==> config.mk <==
export PLATFORM = asap7
export DESIGN_NAME = q_span_scheduler
export DESIGN_NICKNAME = d
export VERILOG_FILES = /design/src/rtl/q_span_scheduler.sv
export SDC_FILE = /design/constraint.sdc
export NUM_CORES = 1
export LEC_CHECK = 0
export BUFFER_PORTS_ARGS = -buffer_cell BUFx2_ASAP7_75t_R
export CORE_MARGIN = 2
export CORE_UTILIZATION = 40
export CORNER = BC
export CTS_CLUSTER_SIZE = 25
export DETAILED_ROUTE_END_ITERATION = 16
export PLACE_DENSITY = 0.72
export SYNTH_ARGS = -nofsm -noshare
export SYNTH_HDL_FRONTEND = slang
export SYNTH_SLANG_ARGS = --single-unit
==> constraint.sdc <==
# times in ps, capacitances in fF
create_clock -name clk -period 680 [get_ports clk]
set_input_delay 136 -clock clk [delete_from_list [all_inputs] [get_ports clk]]
set_output_delay 136 -clock clk [all_outputs]
set_load 2 [all_outputs]
==> src/rtl/q_span_scheduler.sv <==
// Q-weight table port scheduler: arbitrates filter span reads against buffered update RMWs.
// Optional macro Q_SAT_EN: saturating lane adds (default build wraps modulo 2^WIDTH).
module q_span_scheduler #(
  parameter  int WIDTH      = 16,
  parameter  int Q          = 13,
  parameter  int Q_ORD      = 4,
  parameter  int FIFO_DEPTH = 4,
  parameter  int STARVE_MAX = 8,
  localparam int IW         = $clog2(Q + Q_ORD)
) (
  input  logic                   clk,
  input  logic                   reset,
  input  logic                   rd_valid,
  input  logic [IW-1:0]          rd_span,
  output logic                   rd_ready,
  output logic [Q_ORD*WIDTH-1:0] rd_data,
  output logic                   rd_data_valid,
  input  logic                   upd_valid,
  input  logic [IW-1:0]          upd_span,
  input  logic [Q_ORD*WIDTH-1:0] upd_delta,
  output logic                   upd_ready,
  input  logic                   flush,
  output logic [IW-1:0]          tbl_span_read,
  input  logic [Q_ORD*WIDTH-1:0] tbl_weight_in,
  output logic                   tbl_we,
  output logic [IW-1:0]          tbl_span_write,
  output logic [Q_ORD*WIDTH-1:0] tbl_update_out,
  output logic                   busy,
  output logic                   err
);
  localparam int PW = (FIFO_DEPTH > 1) ? $clog2(FIFO_DEPTH) : 1;
  localparam int CW = $clog2(STARVE_MAX + 1);
  localparam logic [IW-1:0] SPAN_MAX   = IW'(Q);
  localparam logic [IW-1:0] WIN        = IW'(Q_ORD);
  localparam logic [CW-1:0] STARVE_LIM = CW'(STARVE_MAX);

  typedef struct packed {
    logic [IW-1:0]                 span;
    logic [Q_ORD-1:0][WIDTH-1:0]   delta;
  } upd_t;

  typedef enum logic [1:0] {G_IDLE, G_READ, G_UPD} grant_e;

  function automatic logic overlap(input logic [IW-1:0] a, input logic [IW-1:0] b);
    logic [IW-1:0] d;
    d = (a >= b) ? a - b : b - a;
    return d < WIN;
  endfunction

  function automatic logic [WIDTH-1:0] lane_add(input logic [WIDTH-1:0] a,
                                                input logic [WIDTH-1:0] b);
    logic [WIDTH:0] s;
    s = {a[WIDTH-1], a} + {b[WIDTH-1], b};
`ifdef Q_SAT_EN
    if (s[WIDTH] != s[WIDTH-1])
      return s[WIDTH] ? {1'b1, {(WIDTH-1){1'b0}}} : {1'b0, {(WIDTH-1){1'b1}}};
`endif
    return s[WIDTH-1:0];
  endfunction

  upd_t                        fifo_q [FIFO_DEPTH];
  logic [FIFO_DEPTH-1:0]       slot_vld_q, slot_vld_d;
  logic [PW-1:0]               wr_ptr_q, wr_ptr_d, rd_ptr_q, rd_ptr_d;
  logic [CW-1:0]               starve_q, starve_d;
  logic [IW-1:0]               addr_q;
  logic [IW-1:0]               wspan_q, wspan_d;
  logic [Q_ORD-1:0][WIDTH-1:0] wdata_q, wdata_d, rdata_q, rdata_d, new_w, win_w;
  logic                        we_q, we_d, rdv_q, rdv_d, err_q, err_d;

  upd_t   head, push_ent;
  grant_e grant;
  logic   fifo_ne, full, rd_legal, upd_legal, rd_hz, head_stall, push, pop, rd_fire;

  assign head      = fifo_q[rd_ptr_q];
  assign push_ent  = {upd_span, upd_delta};
  assign fifo_ne   = |slot_vld_q;
  assign full      = &slot_vld_q;
  assign rd_legal  = rd_span <= SPAN_MAX;
  assign upd_legal = upd_span <= SPAN_MAX;
  assign win_w     = tbl_weight_in;
  // The RMW must never read a window whose write is still sitting in the write stage.
  assign head_stall = we_q && overlap(head.span, wspan_q);

  always_comb begin
    rd_hz = we_q && overlap(rd_span, wspan_q);
    for (int i = 0; i < FIFO_DEPTH; i++)
      if (slot_vld_q[i] && overlap(rd_span, fifo_q[i].span)) rd_hz = 1'b1;
    rd_hz = rd_hz && rd_legal;
  end

  always_comb begin
    grant = G_IDLE;
    if (fifo_ne && (full || starve_q >= STARVE_LIM || flush || (rd_valid && rd_hz)))
      grant = head_stall ? G_IDLE : G_UPD;
    else if (rd_valid && !rd_hz && !flush)
      grant = G_READ;
    else if (fifo_ne && !head_stall)
      grant = G_UPD;
  end

  assign rd_ready  = (grant == G_READ) && reset;
  assign upd_ready = !full && reset;
  assign push      = upd_valid && upd_ready && upd_legal;
  assign pop       = (grant == G_UPD);
  assign rd_fire   = rd_valid && rd_ready;

  always_comb begin
    tbl_span_read = addr_q;
    if (pop)                  tbl_span_read = head.span;
    else if (rd_fire && rd_legal) tbl_span_read = rd_span;
  end

  for (genvar g = 0; g < Q_ORD; g++) begin : g_lane
    assign new_w[g] = lane_add(win_w[g], head.delta[g]);
  end

  always_comb begin
    slot_vld_d = slot_vld_q;
    wr_ptr_d   = wr_ptr_q;
    rd_ptr_d   = rd_ptr_q;
    if (pop) begin
      slot_vld_d[rd_ptr_q] = 1'b0;
      rd_ptr_d             = rd_ptr_q + PW'(1);
    end
    if (push) begin
      slot_vld_d[wr_ptr_q] = 1'b1;
      wr_ptr_d             = wr_ptr_q + PW'(1);
    end
    starve_d = starve_q;
    if (!fifo_ne || pop)            starve_d = '0;
    else if (starve_q < STARVE_LIM) starve_d = starve_q + CW'(1);
    we_d    = pop;
    wspan_d = pop ? head.span : wspan_q;
    wdata_d = pop ? new_w : wdata_q;
    rdv_d   = rd_fire && rd_legal;
    rdata_d = (rd_fire && rd_legal) ? win_w : rdata_q;
    err_d   = (upd_valid && upd_ready && !upd_legal) || (rd_fire && !rd_legal);
  end

  always_ff @(posedge clk)
    if (push) fifo_q[wr_ptr_q] <= push_ent;

  always_ff @(posedge clk or negedge reset) begin
    if (!reset) begin
      slot_vld_q <= '0;
      wr_ptr_q   <= '0;
      rd_ptr_q   <= '0;
      starve_q   <= '0;
      addr_q     <= '0;
      we_q       <= 1'b0;
      wspan_q    <= '0;
      wdata_q    <= '0;
      rdv_q      <= 1'b0;
      rdata_q    <= '0;
      err_q      <= 1'b0;
    end else begin
      slot_vld_q <= slot_vld_d;
      wr_ptr_q   <= wr_ptr_d;
      rd_ptr_q   <= rd_ptr_d;
      starve_q   <= starve_d;
      addr_q     <= tbl_span_read;
      we_q       <= we_d;
      wspan_q    <= wspan_d;
      wdata_q    <= wdata_d;
      rdv_q      <= rdv_d;
      rdata_q    <= rdata_d;
      err_q      <= err_d;
    end
  end

  assign rd_data        = rdata_q;
  assign rd_data_valid  = rdv_q;
  assign tbl_we         = we_q;
  assign tbl_span_write = wspan_q;
  assign tbl_update_out = wdata_q;
  assign busy           = fifo_ne || we_q;
  assign err            = err_q;
endmodule

Word-level counts from Yosys, hierarchy flattened

Memory sizes are Yosys's and may differ from the RTL's.
Cells that the tools add are included.

Memories: 1
Register bits after elaboration: 153
Word-level logic and storage cells: 126
Memory bits (writable): 276

Reduce and logical (&&, ||, !) cells: 38
Equal/unequal tests: 2
Order comparisons: 20
Bitwise logic cells: 3
$add $sub $neg: 19
Multiplexer cells: 26

Memory list:

| name   | words | width | read ports | clocked after Yosys merged registers in | write ports | line | source |
|---|---|---|---|---|---|---|---|
| fifo_q | 4     | 69    | 5          | 0                                       | 1           | 61   | `upd_t fifo_q [FIFO_DEPTH];` |

Operator list:

| operator                                                                          | count |
|---|---|
| 16-bit adder                                                                      | 4 |
| 5-bit subtractor                                                                  | 12 |
| 5-bit two-way mux                                                                 | 8 |
| 5-bit >= comparator                                                               | 6 |
| 5-bit by 3-bit < comparator with 1-bit output (second input constant)             | 6 |
| 1-bit logical AND                                                                 | 22 |
| 4-bit two-way mux                                                                 | 4 |
| 5-bit by 4-bit less-or-equal comparator with 1-bit output (second input constant) | 2 |
| 1-bit two-way mux                                                                 | 8 |
| 2-bit two-way mux                                                                 | 4 |
| 1-bit zero test                                                                   | 7 |
| 1-bit logical OR                                                                  | 6 |
| 2-bit by 3-bit < comparator with 1-bit output (second input constant)             | 2 |
| 2-bit by 1-bit adder with 2-bit output (second input constant)                    | 2 |
| 4-bit by 1-bit adder with 4-bit output (second input constant)                    | 1 |
| 4-bit bitwise AND                                                                 | 1 |
| 1-bit demux with 2-bit select                                                     | 2 |
| 2-bit by 1-bit >= comparator with 1-bit output (second input constant)            | 2 |
| 4-bit >= comparator (second input constant)                                       | 1 |
| 4-bit < comparator (second input constant)                                        | 1 |
| 4-bit NOT                                                                         | 1 |
| 4-bit bitwise OR                                                                  | 1 |
| 4-bit AND reduction                                                               | 1 |
| 4-bit OR reduction                                                                | 1 |
| other kinds (3)                                                                   | 3 |

Depth between registers and ports, before layout

Gate-level depths: netlist of run 1.

Word-level depth: 20
Depth in mapped cells: 33
Depth with buffers taken out: 24

Worst setup path after synthesis of run 1

Ideal clock, no wire load.

Path kind: register to register
Start: register rd_ptr_q[0]
End: register wdata_q (netlist bit tbl_update_out[47])
Data arrival time: 709.6 ps
Clock period less this slack: 724.2 ps
Library setup time: 14.7 ps
Cell stages (with the launch flop): 33
Slack: -44.2 ps
Required time: 665.3 ps
Cell sequence: DFFASRHQNx1 BUFx6f BUFx12f BUFx3 BUFx2 BUFx2 BUFx2 BUFx2 BUFx2 BUFx2 BUFx2 AND2x2 AO21x1 OA21x2 FAx1 FAx1 INVx1 OA33x2 AO32x1 MAJx2 MAJx2 MAJx2 MAJx2 MAJx2 MAJx2 MAJx2 MAJx2 FAx1 FAx1 XOR2x2 OR3x1 AO21x1 OA21x2

Word-level cells in the longest chain between the ends: 11
Elaborated cells on any way between the ends: 15

RTL lines:

| item                                                    | line | source |
|---|---|---|
| from (decl)                                             | 63   | `logic [PW-1:0] wr_ptr_q, wr_ptr_d, rd_ptr_q, rd_ptr_d;` |
| from (signal assigned)                                  | 159  | `rd_ptr_q <= rd_ptr_d;` |
| memory read 4 x 69 bit *                                | --   |  |
| 5-bit subtractor or 5-bit >= comparator (tied branches) | 46   | `d = (a >= b) ? a - b : b - a;` |
| 5-bit two-way mux                                       | 46   |  |
| 5-bit by 3-bit < comparator with 1-bit output           | 47   | `return d < WIN;` |
| 1-bit logical AND                                       | 82   | `assign head_stall = we_q && overlap(head.span, wspan_q);` |
| 1-bit zero test                                         | 97   | `else if (fifo_ne && !head_stall)` |
| 1-bit logical AND                                       | 97   |  |
| 2-bit two-way mux                                       | 97   |  |
| 2-bit two-way mux                                       | 95   | `else if (rd_valid && !rd_hz && !flush)` |
| 2-bit two-way mux                                       | 93   | `if (fifo_ne && (full \|\| starve_q >= STARVE_LIM \|\| flush \|\| (rd_valid && rd_hz)))` |
| 2-bit == test                                           | 104  | `assign pop = (grant == G_UPD);` |
| to (signal assigned)                                    | 164  | `wdata_q <= wdata_d;` |
| to (decl)                                               | 67   | `logic [Q_ORD-1:0][WIDTH-1:0] wdata_q, wdata_d, rdata_q, rdata_d, new_w, win_w;` |

Mark *: on every way between the ends. The rest lies on a longest branch, timed or not.
A chain may end at the register's enable or synchronous reset.

Worst setup path in the final report of run 1

Start: register rd_ptr_q[1]
End: output tbl_span_read[3]

Word-level cells in the longest chain between the ends: 16
Elaborated cells on any way between the ends: 20

RTL lines:

| item                                                    | line | source |
|---|---|---|
| memory read 4 x 69 bit *                                | --   |  |
| 5-bit subtractor or 5-bit >= comparator (tied branches) | 46   |  |
| 5-bit two-way mux                                       | 46   |  |
| 5-bit by 3-bit < comparator with 1-bit output           | 47   |  |
| 1-bit logical AND                                       | 82   |  |
| 1-bit zero test                                         | 97   |  |
| 1-bit logical AND                                       | 97   |  |
| 2-bit two-way mux                                       | 97   |  |
| 2-bit two-way mux                                       | 95   |  |
| 2-bit two-way mux                                       | 93   |  |
| 2-bit by 1-bit == test with 1-bit output                | 101  | `assign rd_ready = (grant == G_READ) && reset;` |
| 1-bit logical AND                                       | 101  |  |
| 1-bit logical AND                                       | 105  | `assign rd_fire = rd_valid && rd_ready;` |
| 1-bit logical AND                                       | 110  | `else if (rd_fire && rd_legal) tbl_span_read = rd_span;` |
| 5-bit two-way mux                                       | 110  |  |
| 5-bit two-way mux *                                     | 109  | `if (pop) tbl_span_read = head.span;` |
| to (decl)                                               | 23   | `output logic [IW-1:0] tbl_span_read,` |

Marked as above.

==> flow_summary.toml, run 1 <==
[global_routing]
use_m4 = 0.0279
globalRouteOverflowTotal = 0
grt_pass1_wl_um = 11400
m3_usage = 0.139
grt_max_degree = 113
grt-busiest-layer = "M2"
grt_usage = 0.0826
m2_usage = 0.214
grt_pass1_vias = 19500

[worst_setup_path]
critical_path_class = "reg -> out"
cp-start-kind = "flip-flop"
cp_common_cell = "MAJx2"
end_kind = "primary output"
cpPeakStageDelay_ps = 48
worst_path_dominant_cell_family = "compound AO/OA/AOI/OAI gates"
cp_cell_sequence = "INVx2, BUFx3, OA211x2, OR3x1, MAJx2, MAJx2, MAJx2, AO21x1, AO211x2, AO32x1, AO31x2, OA211x2, AO21x1, BUFx2"
cpMaxStageDelayCell = "DFFASRHQNx1"
path_buf_inv = 3
crit_required_ps = 544
critPathArrivalTime_ps = 507
crit_fanout = 24

[routing]
drc_errors = 0
num_vias = 22500
initialDrtViolationCount = 545
wl_per_cell_um = 2.42
postRouteAntennaNets = 0
first_pass_iters = 4
vias_per_cell = 7.03
routed_wl_um = 7740

[floorplan]
die-area_sq_um = 1080
row_count = 106
initial_utilization = 0.406
die_y_um = 32.9
ios = 287
fp.dieW_um = 32.9
core_area_sq_um = 825

[final_layout]
final_core_util = 0.448
fillCellCount = 4133
area_growth_syn_to_layout_pct = 10.4
drive_above_1_share = 0.302
nets = 3071
n_antenna_cell = 0

[logic_synthesis]
yosysMostFrequentCell = "AO21x1"
synthFlopType = "DFFHQNx1"
synth_area_leaders = "DFFHQNx1 (24%), DFFASRHQNx1 (17%), AO21x1 (13%)"
yosysSeqAreaShare = 0.414
synthTopCellsByCount = "AO21x1 (511), NOR2x1 (381), INVx1 (314), DFFHQNx1 (276), DFFASRHQNx1 (153)"
synth.avg_cell_area_sq_um = 0.130
ys_types = 43
synth_seq_cells = 429
yosysWarnings = 1
yosys.area.top_type = "DFFHQNx1"
synth_top_cell_area_share = 0.240
netlist_area_sq_um = 335
async_flop_share = 0.357
synthCells = 2580

[timing]
hold_viol = 0
clock_skew_ps = 10.3
rsz0062_at_grt = "no"
fin_crit_ps = 644
worst_pin_slew_ps = 330
max_freq_mhz = 1550
timing.hold.ws_ps = 44.9
finalMaxSlewViolations = 17
fin_tns_setup_ps = 0
setup_viol = 0
slew-limit-headroom = -0.0304
period_share = 0.946
setup_ws_ps = 36.5

[cts]
clkTransAtPathRegs_ps = 15
cts_made_buffers = 23
postCtsResizedCells = 0
clk_root_buffer_cell = "BUFx8"
tritoncts = "built"
cts_setup_buffers = 0
clkSinkCount = 429
ctsHoldBuffers = 0
insertion_delay_ps = 76
h-tree-depth = 1
cts_max_path_buffers = 3

[worst_hold_path]
hp-class = "reg -> reg"

[flow_run]
max-cap-violations = 0

[placement]
port_buffers = 286
dpl_worst_slack_ps = 64.3
hpwl_um = 5840
place_congestion = 0.568

[run_status]
status = "finished, violations left"
violations = "slew limit"

[power]
irDropWorstVdd_v = 0.00873
powerDensity_nw_per_um2 = 19600
p_leak_nw = 211
[per-layer routing]
layer | share of wire | wire length (um) | vias to the layer above
M3 | 0.40 | 3100 | 1135
M5 | 0.061 | 475 | 6
M1 | - | - | 8821
M4 | 0.12 | 894 | 225
M7 | 0 | 0 | -
M2 | 0.42 | 3260 | 12300
M6 | 0.00013 | 1 | 0
[area by class of cell]
cell class / instances / area (sq um) / share of cell area
multi-input combinational: 1676 / 169 / 0.458
sequential: 429 / 138 / 0.375
timing repair buffer: 313 / 24.2 / 0.0653
inverter: 316 / 13.9 / 0.0375
clock buffer: 31 / 8.08 / 0.0218
tap: 266 / 7.76 / 0.0210
tie: 153 / 6.69 / 0.0181
clock inverter: 11 / 1.24 / 0.00335
[sequential cells by signal, indices dropped and copies added, names as in the netlist]
signal          cells
rd_data            64
tbl_update_out     64
starve_q            4
addr_q              5
slot_vld_q          4
err                 1
wr_ptr_q            2
tbl_we              1
rd_ptr_q            2
tbl_span_write      5
fifo_q            276
rd_data_valid       1
[power by group]
group,leakage (nW),internal (mW),switching [mW]
logic,142,2.33,2.01
clock network,8.73,0.343,0.348
registers,60.3,1.85,0.373
total,211,4.52,2.73
[cell families (layout without fill, tap and decap cells)]
group,Yosys count,in the layout,synth area share
DFF,429,429,0.414
and+or+nand+nor,741,741,0.195
adders and majority gates,75,75,0.0329
AOI/OAI and AO/OA,753,753,0.226
other,1,153,0.000131
buffers and inverters,474,671,0.0808
xor gates and xnor gates,107,107,0.0514
[worst paths after layout]
check / to / depth (start not counted) / slack (ps) / start
worst min-delay path: fifo_q[0][13] / 2 / 45 / fifo_q[0][13]
worst max register to register: tbl_update_out[31] / 22 / 96 / rd_ptr_q[0]
worst min register to register: fifo_q[0][13] / 2 / 45 / fifo_q[0][13]
worst max-delay path: tbl_span_read[3] / 14 / 36 / rd_ptr_q[1]
max in group asynchronous: rd_data[53] / 2 / 424 / reset
min in group asynchronous: rd_data[29] / 1 / 72 / reset
[through the flow]
| step | cells | total power, mW | cell area [sq um] |
|---|---|---|---|
| global route | 3195 | 7.51 | 370 |
| finish | 3195 | 7.25 | 370 |
| floorplan | 2732 | 6.08 | 342 |
| detailed placement | 3152 | 6.58 | 360 |
| global placement | 3152 | 6.55 | 360 |
| CTS | 3194 | 7.26 | 369 |
[placed cells by master (no fill, tap or decap), drive strengths merged, types with 2 or more instances in the layout]
cell       instances
OA211            102
OA31               7
DFFHQN           276
OA33               3
NAND3              2
TIEHI            153
AO21             513
OR2               66
MAJ               59
BUF              344
XOR2              22
AND2             120
DFFASRHQN        153
XNOR2             85
OR3               25
OR5                3
OR4                8
AND3              23
AOI221             3
OA22               4
AOI21             20
FA                16
AND4               2
AO211              5
OA21              44
INV              326
AO32               4
AO31              10
OAI22              3
AO221              7
AOI211             3
NOR2             381
AO22               3
NAND2            110
OAI21             22
[tightest hold or removal path, cell delays in order (launching register included)]
cell      delay (ps)
DFFHQNx1          35
INVx1              7
AO21x1            15
No activity file was read; power rests on OpenSTA's default activity.
==> run 2, diff against run 1 <==
--- a/config.mk
+++ b/config.mk
@@ -11,7 +11,9 @@
 export CORNER = BC
 export CTS_CLUSTER_SIZE = 25
 export DETAILED_ROUTE_END_ITERATION = 16
+export GPL_TIMING_DRIVEN = 0
 export PLACE_DENSITY = 0.72
+export SLEW_MARGIN = 20
 export SYNTH_ARGS = -nofsm -noshare
 export SYNTH_HDL_FRONTEND = slang
 export SYNTH_SLANG_ARGS = --single-unit
==> flow_summary.toml, run 2 (synthesized netlist as in run 1, its figures left out) <==
[cts]
tritoncts = "built"
cts_max_path_buffers = 3
cts_made_buffers = 24
clkSinkCount = 429
insertion_delay_ps = 77
clkTransAtPathRegs_ps = 14
clk_root_buffer_cell = "BUFx8"
h-tree-depth = 1
ctsHoldBuffers = 0

[final_layout]
final_cell_mix = "AO21x1 (511), BUFx2 (383), NOR2x1 (381)"
nets = 3186
n_antenna_cell = 0
fillCellCount = 4220
design_area_sq_um = 380
area_growth_syn_to_layout_pct = 13.4
mostFrequentLayoutCell = "AO21x1"
multiInputGateArea_sq_um = 169
largest_reg_flops = 276
final_core_util = 0.460
regArea_sq_um = 138
regMostFlops = "fifo_q"
drive_above_1_share = 0.328

[power]
p_leak_nw = 219
irDropWorstVdd_v = 0.00615
powerDensity_nw_per_um2 = 19900

[routing]
num_vias = 24700
first_pass_iters = 4
wl_m3_um = 4130
wl_m2_um = 3450
vias_per_cell = 7.47
wl_m4_um = 1510
postRouteAntennaNets = 0
drc_errors = 0
wl_per_cell_um = 2.90
routed_wl_um = 9620
initialDrtViolationCount = 568

[worst_setup_path]
critical_path_class = "reg -> reg"
r2r-end = "tbl_update_out[47]"
cpMaxStageDelayCell = "DFFASRHQNx1"
rr_startpoint = "rd_ptr_q[0]"
cp-start-kind = "flip-flop"
end_kind = "flip-flop"
cp_common_cell = "MAJx2"
crit_fanout = 37
critPathArrivalTime_ps = 717
cpPeakStageDelay_ps = 43
crit_required_ps = 738
reg2reg_depth = 28
regToRegSetupSlack_ps = 21
cp-startpoint = "rd_ptr_q[0]"

[flow_run]
max-cap-violations = 0

[worst_hold_path]
hp-class = "reg -> reg"
min_to = "fifo_q[0][8]"
min_from = "fifo_q[0][8]"
min_path_cells = 2

[floorplan]
fp.dieW_um = 32.9
row_count = 106
ios = 287
die-area_sq_um = 1080
initial_utilization = 0.406
core_area_sq_um = 825
die_y_um = 32.9

[placement]
placed_area_sq_um = 370
port_buffers = 278
hpwl_um = 7640
place_congestion = 0.606

[timing]
period_share = 0.969
setup_viol = 0
slew-limit-headroom = 0.679
fin_crit_ps = 659
timing.hold.ws_ps = 45.0
clock_skew_ps = 10.8
max_freq_mhz = 1520
worst_pin_slew_ps = 103
fin_tns_setup_ps = 0
hold_viol = 0
finalMaxSlewViolations = 0

[global_routing]
globalRouteOverflowTotal = 0
grt_pass1_wl_um = 13600
grt_max_degree = 64
grt_pass1_vias = 20900
grt_usage = 0.103

[run_status]
status = "complete, no violations"
run 2: cell count changes in the layout (fill, tap and decap cells not counted), moves of 3 or more:
cell / change
BUFx2: +96
BUFx3: +14
BUFx6f: -8
BUFx12f: +6
BUFx16f: +3
INVx5: -3
run 2: worst max path at each step:
stage                          to  cells past startpoint  slack [ps]
3_5_place_dp   tbl_update_out[47]                     28        -103
2_1_floorplan  tbl_update_out[47]                     30           2
5_1_grt        tbl_update_out[47]                     28       -0.05
4_1_cts        tbl_update_out[47]                     29           2
3_3_place_gp   tbl_update_out[47]                     28        -101
6_report       tbl_update_out[47]                     28          21
run 2: timing repair:
| action | CTS | global route |
|---|---|---|
| setup endpoints to repair | 6 | 2 |
| setup buffers | 2 | 2 |
| resized for setup | 5 | 6 |
run 2: where the power goes:
group | internal, mW | switching, mW | total [mW]
clock network | 0.379 | 0.354 | 0.733
logic | 2.43 | 2.19 | 4.62
registers | 1.85 | 0.360 | 2.21
total | 4.67 | 2.90 | 7.57
run 2: layout make-up:
class	instances	area share
tap	266	0.0204
clock inverter	10	0.00219
clock buffer	34	0.0237
tie	153	0.0176
inverter	316	0.0365
multi-input combinational	1676	0.446
timing repair buffer	284	0.0561
buffer	143	0.0331
sequential	429	0.365
run 2: critical path, delay by kind of cell (launching register included):
| kind | cells | cell delay (ps) |
|---|---|---|
| flops | 1 | 43 |
| compound gates | 6 | 114 |
| fa+ha+maj | 12 | 258 |
| simple gates | 3 | 45 |
| buf+inv | 6 | 118 |
| xor+xnor | 1 | 31 |
run 2: stage by stage:
stage / setup slack [ps] / power, mW / std cells
after floorplan: 1.73 / 6.08 / 2732
after global placement: -101 / 6.82 / 3276
after detailed placement: -103 / 6.86 / 3278
after CTS: 2.34 / 7.56 / 3315
after global routing: -0.0471 / 7.79 / 3311
final: 21.1 / 7.57 / 3311
run 2: per-layer routing:
layer	up-vias	GRT usage
M2	13600	0.241
M6	0	0
M4	265	0.0466
M5	2	0.0321
M3	1869	0.187
M7	-	0
M1	9052	-
==> run 3, diff against run 2 <==
--- a/config.mk
+++ b/config.mk
@@ -12,7 +12,7 @@
 export CTS_CLUSTER_SIZE = 25
 export DETAILED_ROUTE_END_ITERATION = 16
 export GPL_TIMING_DRIVEN = 0
-export PLACE_DENSITY = 0.72
+export PLACE_DENSITY = 0.7
 export SLEW_MARGIN = 20
 export SYNTH_ARGS = -nofsm -noshare
 export SYNTH_HDL_FRONTEND = slang
==> constraint.sdc (replaced) <==
# times in ps, capacitances in fF
create_clock -name clk -period 660 [get_ports clk]
set_input_delay 132 -clock clk [delete_from_list [all_inputs] [get_ports clk]]
set_output_delay 132 -clock clk [all_outputs]
set_load 2 [all_outputs]
==> flow_summary.toml, run 3 (synthesized netlist as in run 1, its figures left out) <==
[power]
p_comb_frac = 0.610
switching_share = 0.382
p_leak_nw = 220
pwr-share-clk = 0.101
irDropWorstVdd_v = 0.00515
powerDensity_nw_per_um2 = 20600
intPower_mw = 4.86
power_switching_mw = 3.00
pwr-share-seq = 0.290

[run_status]
status = "complete, no violations"

[floorplan]
initial_utilization = 0.406
fp.dieW_um = 32.9
ios = 287
die-area_sq_um = 1080
die_y_um = 32.9
core_area_sq_um = 825
row_count = 106

[cts]
h-tree-depth = 1
insertion_delay_ps = 76
clkTransAtPathRegs_ps = 16
cts_made_buffers = 23
cts_max_path_buffers = 3
clk_root_buffer_cell = "BUFx8"
tritoncts = "built"
clkSinkCount = 429

[worst_setup_path]
cp_common_cell = "MAJx2"
cpPeakStageDelay_ps = 43
crit_fanout = 29
crit_required_ps = 718
path_buf_inv = 6
critPathArrivalTime_ps = 703
cpMaxStageDelayCell = "DFFASRHQNx1"
critical_path_class = "reg -> reg"
end_kind = "flip-flop"
cp-start-kind = "flip-flop"
worst_path_dominant_cell_family = "adder cells"

[timing]
hold_viol = 0
rsz0062_at_grt = "no"
slew-limit-headroom = 0.649
worst_pin_slew_ps = 112
period_share = 0.978
finalMaxSlewViolations = 0
fin_tns_setup_ps = 0
fin_crit_ps = 646
setup_viol = 0
clock_skew_ps = 9.64
max_freq_mhz = 1550

[worst_hold_path]
hp-class = "reg -> reg"

[final_layout]
regMostFlops = "fifo_q"
area_growth_syn_to_layout_pct = 13.8
design_area_sq_um = 381
largest_reg_flops = 276
nets = 3191
n_antenna_cell = 0
final_cell_mix = "AO21x1 (511), NOR2x1 (381), BUFx2 (378)"
drive_above_1_share = 0.329
fillCellCount = 4268
mostFrequentLayoutCell = "AO21x1"

[placement]
place_congestion = 0.607
placed_area_sq_um = 371
port_buffers = 278
hpwl_um = 7690

[routing]
wl_m3_um = 4290
postRouteAntennaNets = 0
wl_per_cell_um = 2.92
routed_wl_um = 9690
initialDrtViolationCount = 711
num_vias = 24700
wl_m4_um = 1400
wl_m2_um = 3520
first_pass_iters = 4
vias_per_cell = 7.45
drc_errors = 0

[global_routing]
grt_pass1_vias = 21000
grt_pass1_wl_um = 13600
grt_usage = 0.103
globalRouteOverflowTotal = 0
grt_max_degree = 62

[flow_run]
max-cap-violations = 0
## run 3: changes by cell type in the layout (fill, tap and decap cells not counted), sizes merged
cell  before  now
INV      326  324
BUF      461  467
## run 3: layout make-up
| type | count | area, sq um | share of cell area |
|---|---|---|---|
| clock buffer | 34 | 9.62 | 0.0253 |
| buffer | 143 | 12.8 | 0.0336 |
| timing repair buffer | 290 | 21.8 | 0.0573 |
| multi-input combinational | 1676 | 169 | 0.444 |
| sequential | 429 | 138 | 0.363 |
| tap | 266 | 7.76 | 0.0204 |
| clock inverter | 8 | 0.773 | 0.00203 |
| tie | 153 | 6.69 | 0.0176 |
| inverter | 316 | 13.9 | 0.0364 |
## run 3: worst paths after layout
path	start	to	slack, ps	cells past startpoint
worst max-delay path	rd_ptr_q[0]	tbl_update_out[47]	14	27
worst min-delay path	fifo_q[0][22]	fifo_q[0][22]	45	2
worst max register to register	rd_ptr_q[0]	tbl_update_out[47]	14	27
worst min register to register	fifo_q[0][22]	fifo_q[0][22]	45	2
max in group asynchronous	reset	addr_q[0]	469	3
min in group asynchronous	reset	rd_data[11]	60	1
## run 3: power by group through the flow
stage	logic, mW	clock network, mW	registers, mW
after floorplan	4.00	0	2.27
after global placement	4.73	0	2.31
after detailed placement	4.77	0	2.31
after CTS	4.77	0.792	2.28
after global routing	4.97	0.818	2.30
final	4.79	0.792	2.28
## run 3: metal layers
metal / vias to the layer above / global-route usage / share of wire
M7: - / 0 / 0
M6: 0 / 0 / 0
M5: 2 / 0.0301 / 0.050
M4: 228 / 0.0391 / 0.14
M3: 1767 / 0.193 / 0.44
M2: 13600 / 0.244 / 0.36
M1: 9061 / - / -
## run 3: through the flow
| step | util | worst slack [ps] | power [mW] | instances | hold slack, ps |
|---|---|---|---|---|---|
| final | 0.462 | 14.5 | 7.86 | 3315 | 45.0 |
| after global routing | 0.462 | 0.207 | 8.09 | 3315 | 46.2 |
| after CTS | 0.461 | 7.92 | 7.84 | 3313 | 45.1 |
| after detailed placement | 0.449 | -109 | 7.08 | 3278 | 44.4 |
| after global placement | 0.448 | -110 | 7.04 | 3276 | 44.4 |
| after floorplan | - | 0.291 | 6.27 | 2732 | 42.1 |
## run 3: worst min-delay path, stage by stage, from the launching register on
cell and delay, ps:
DFFHQNx1 35, INVx1 7, AO21x1 15
## run 3: what timing repair did
action,in CTS,in global routing
gates cloned,0,1
hold endpoints to repair,0,0
gates resized for setup,9,8
hold buffers,0,0
setup buffers,3,6
setup endpoints to repair,6,2
pin swaps,1,5
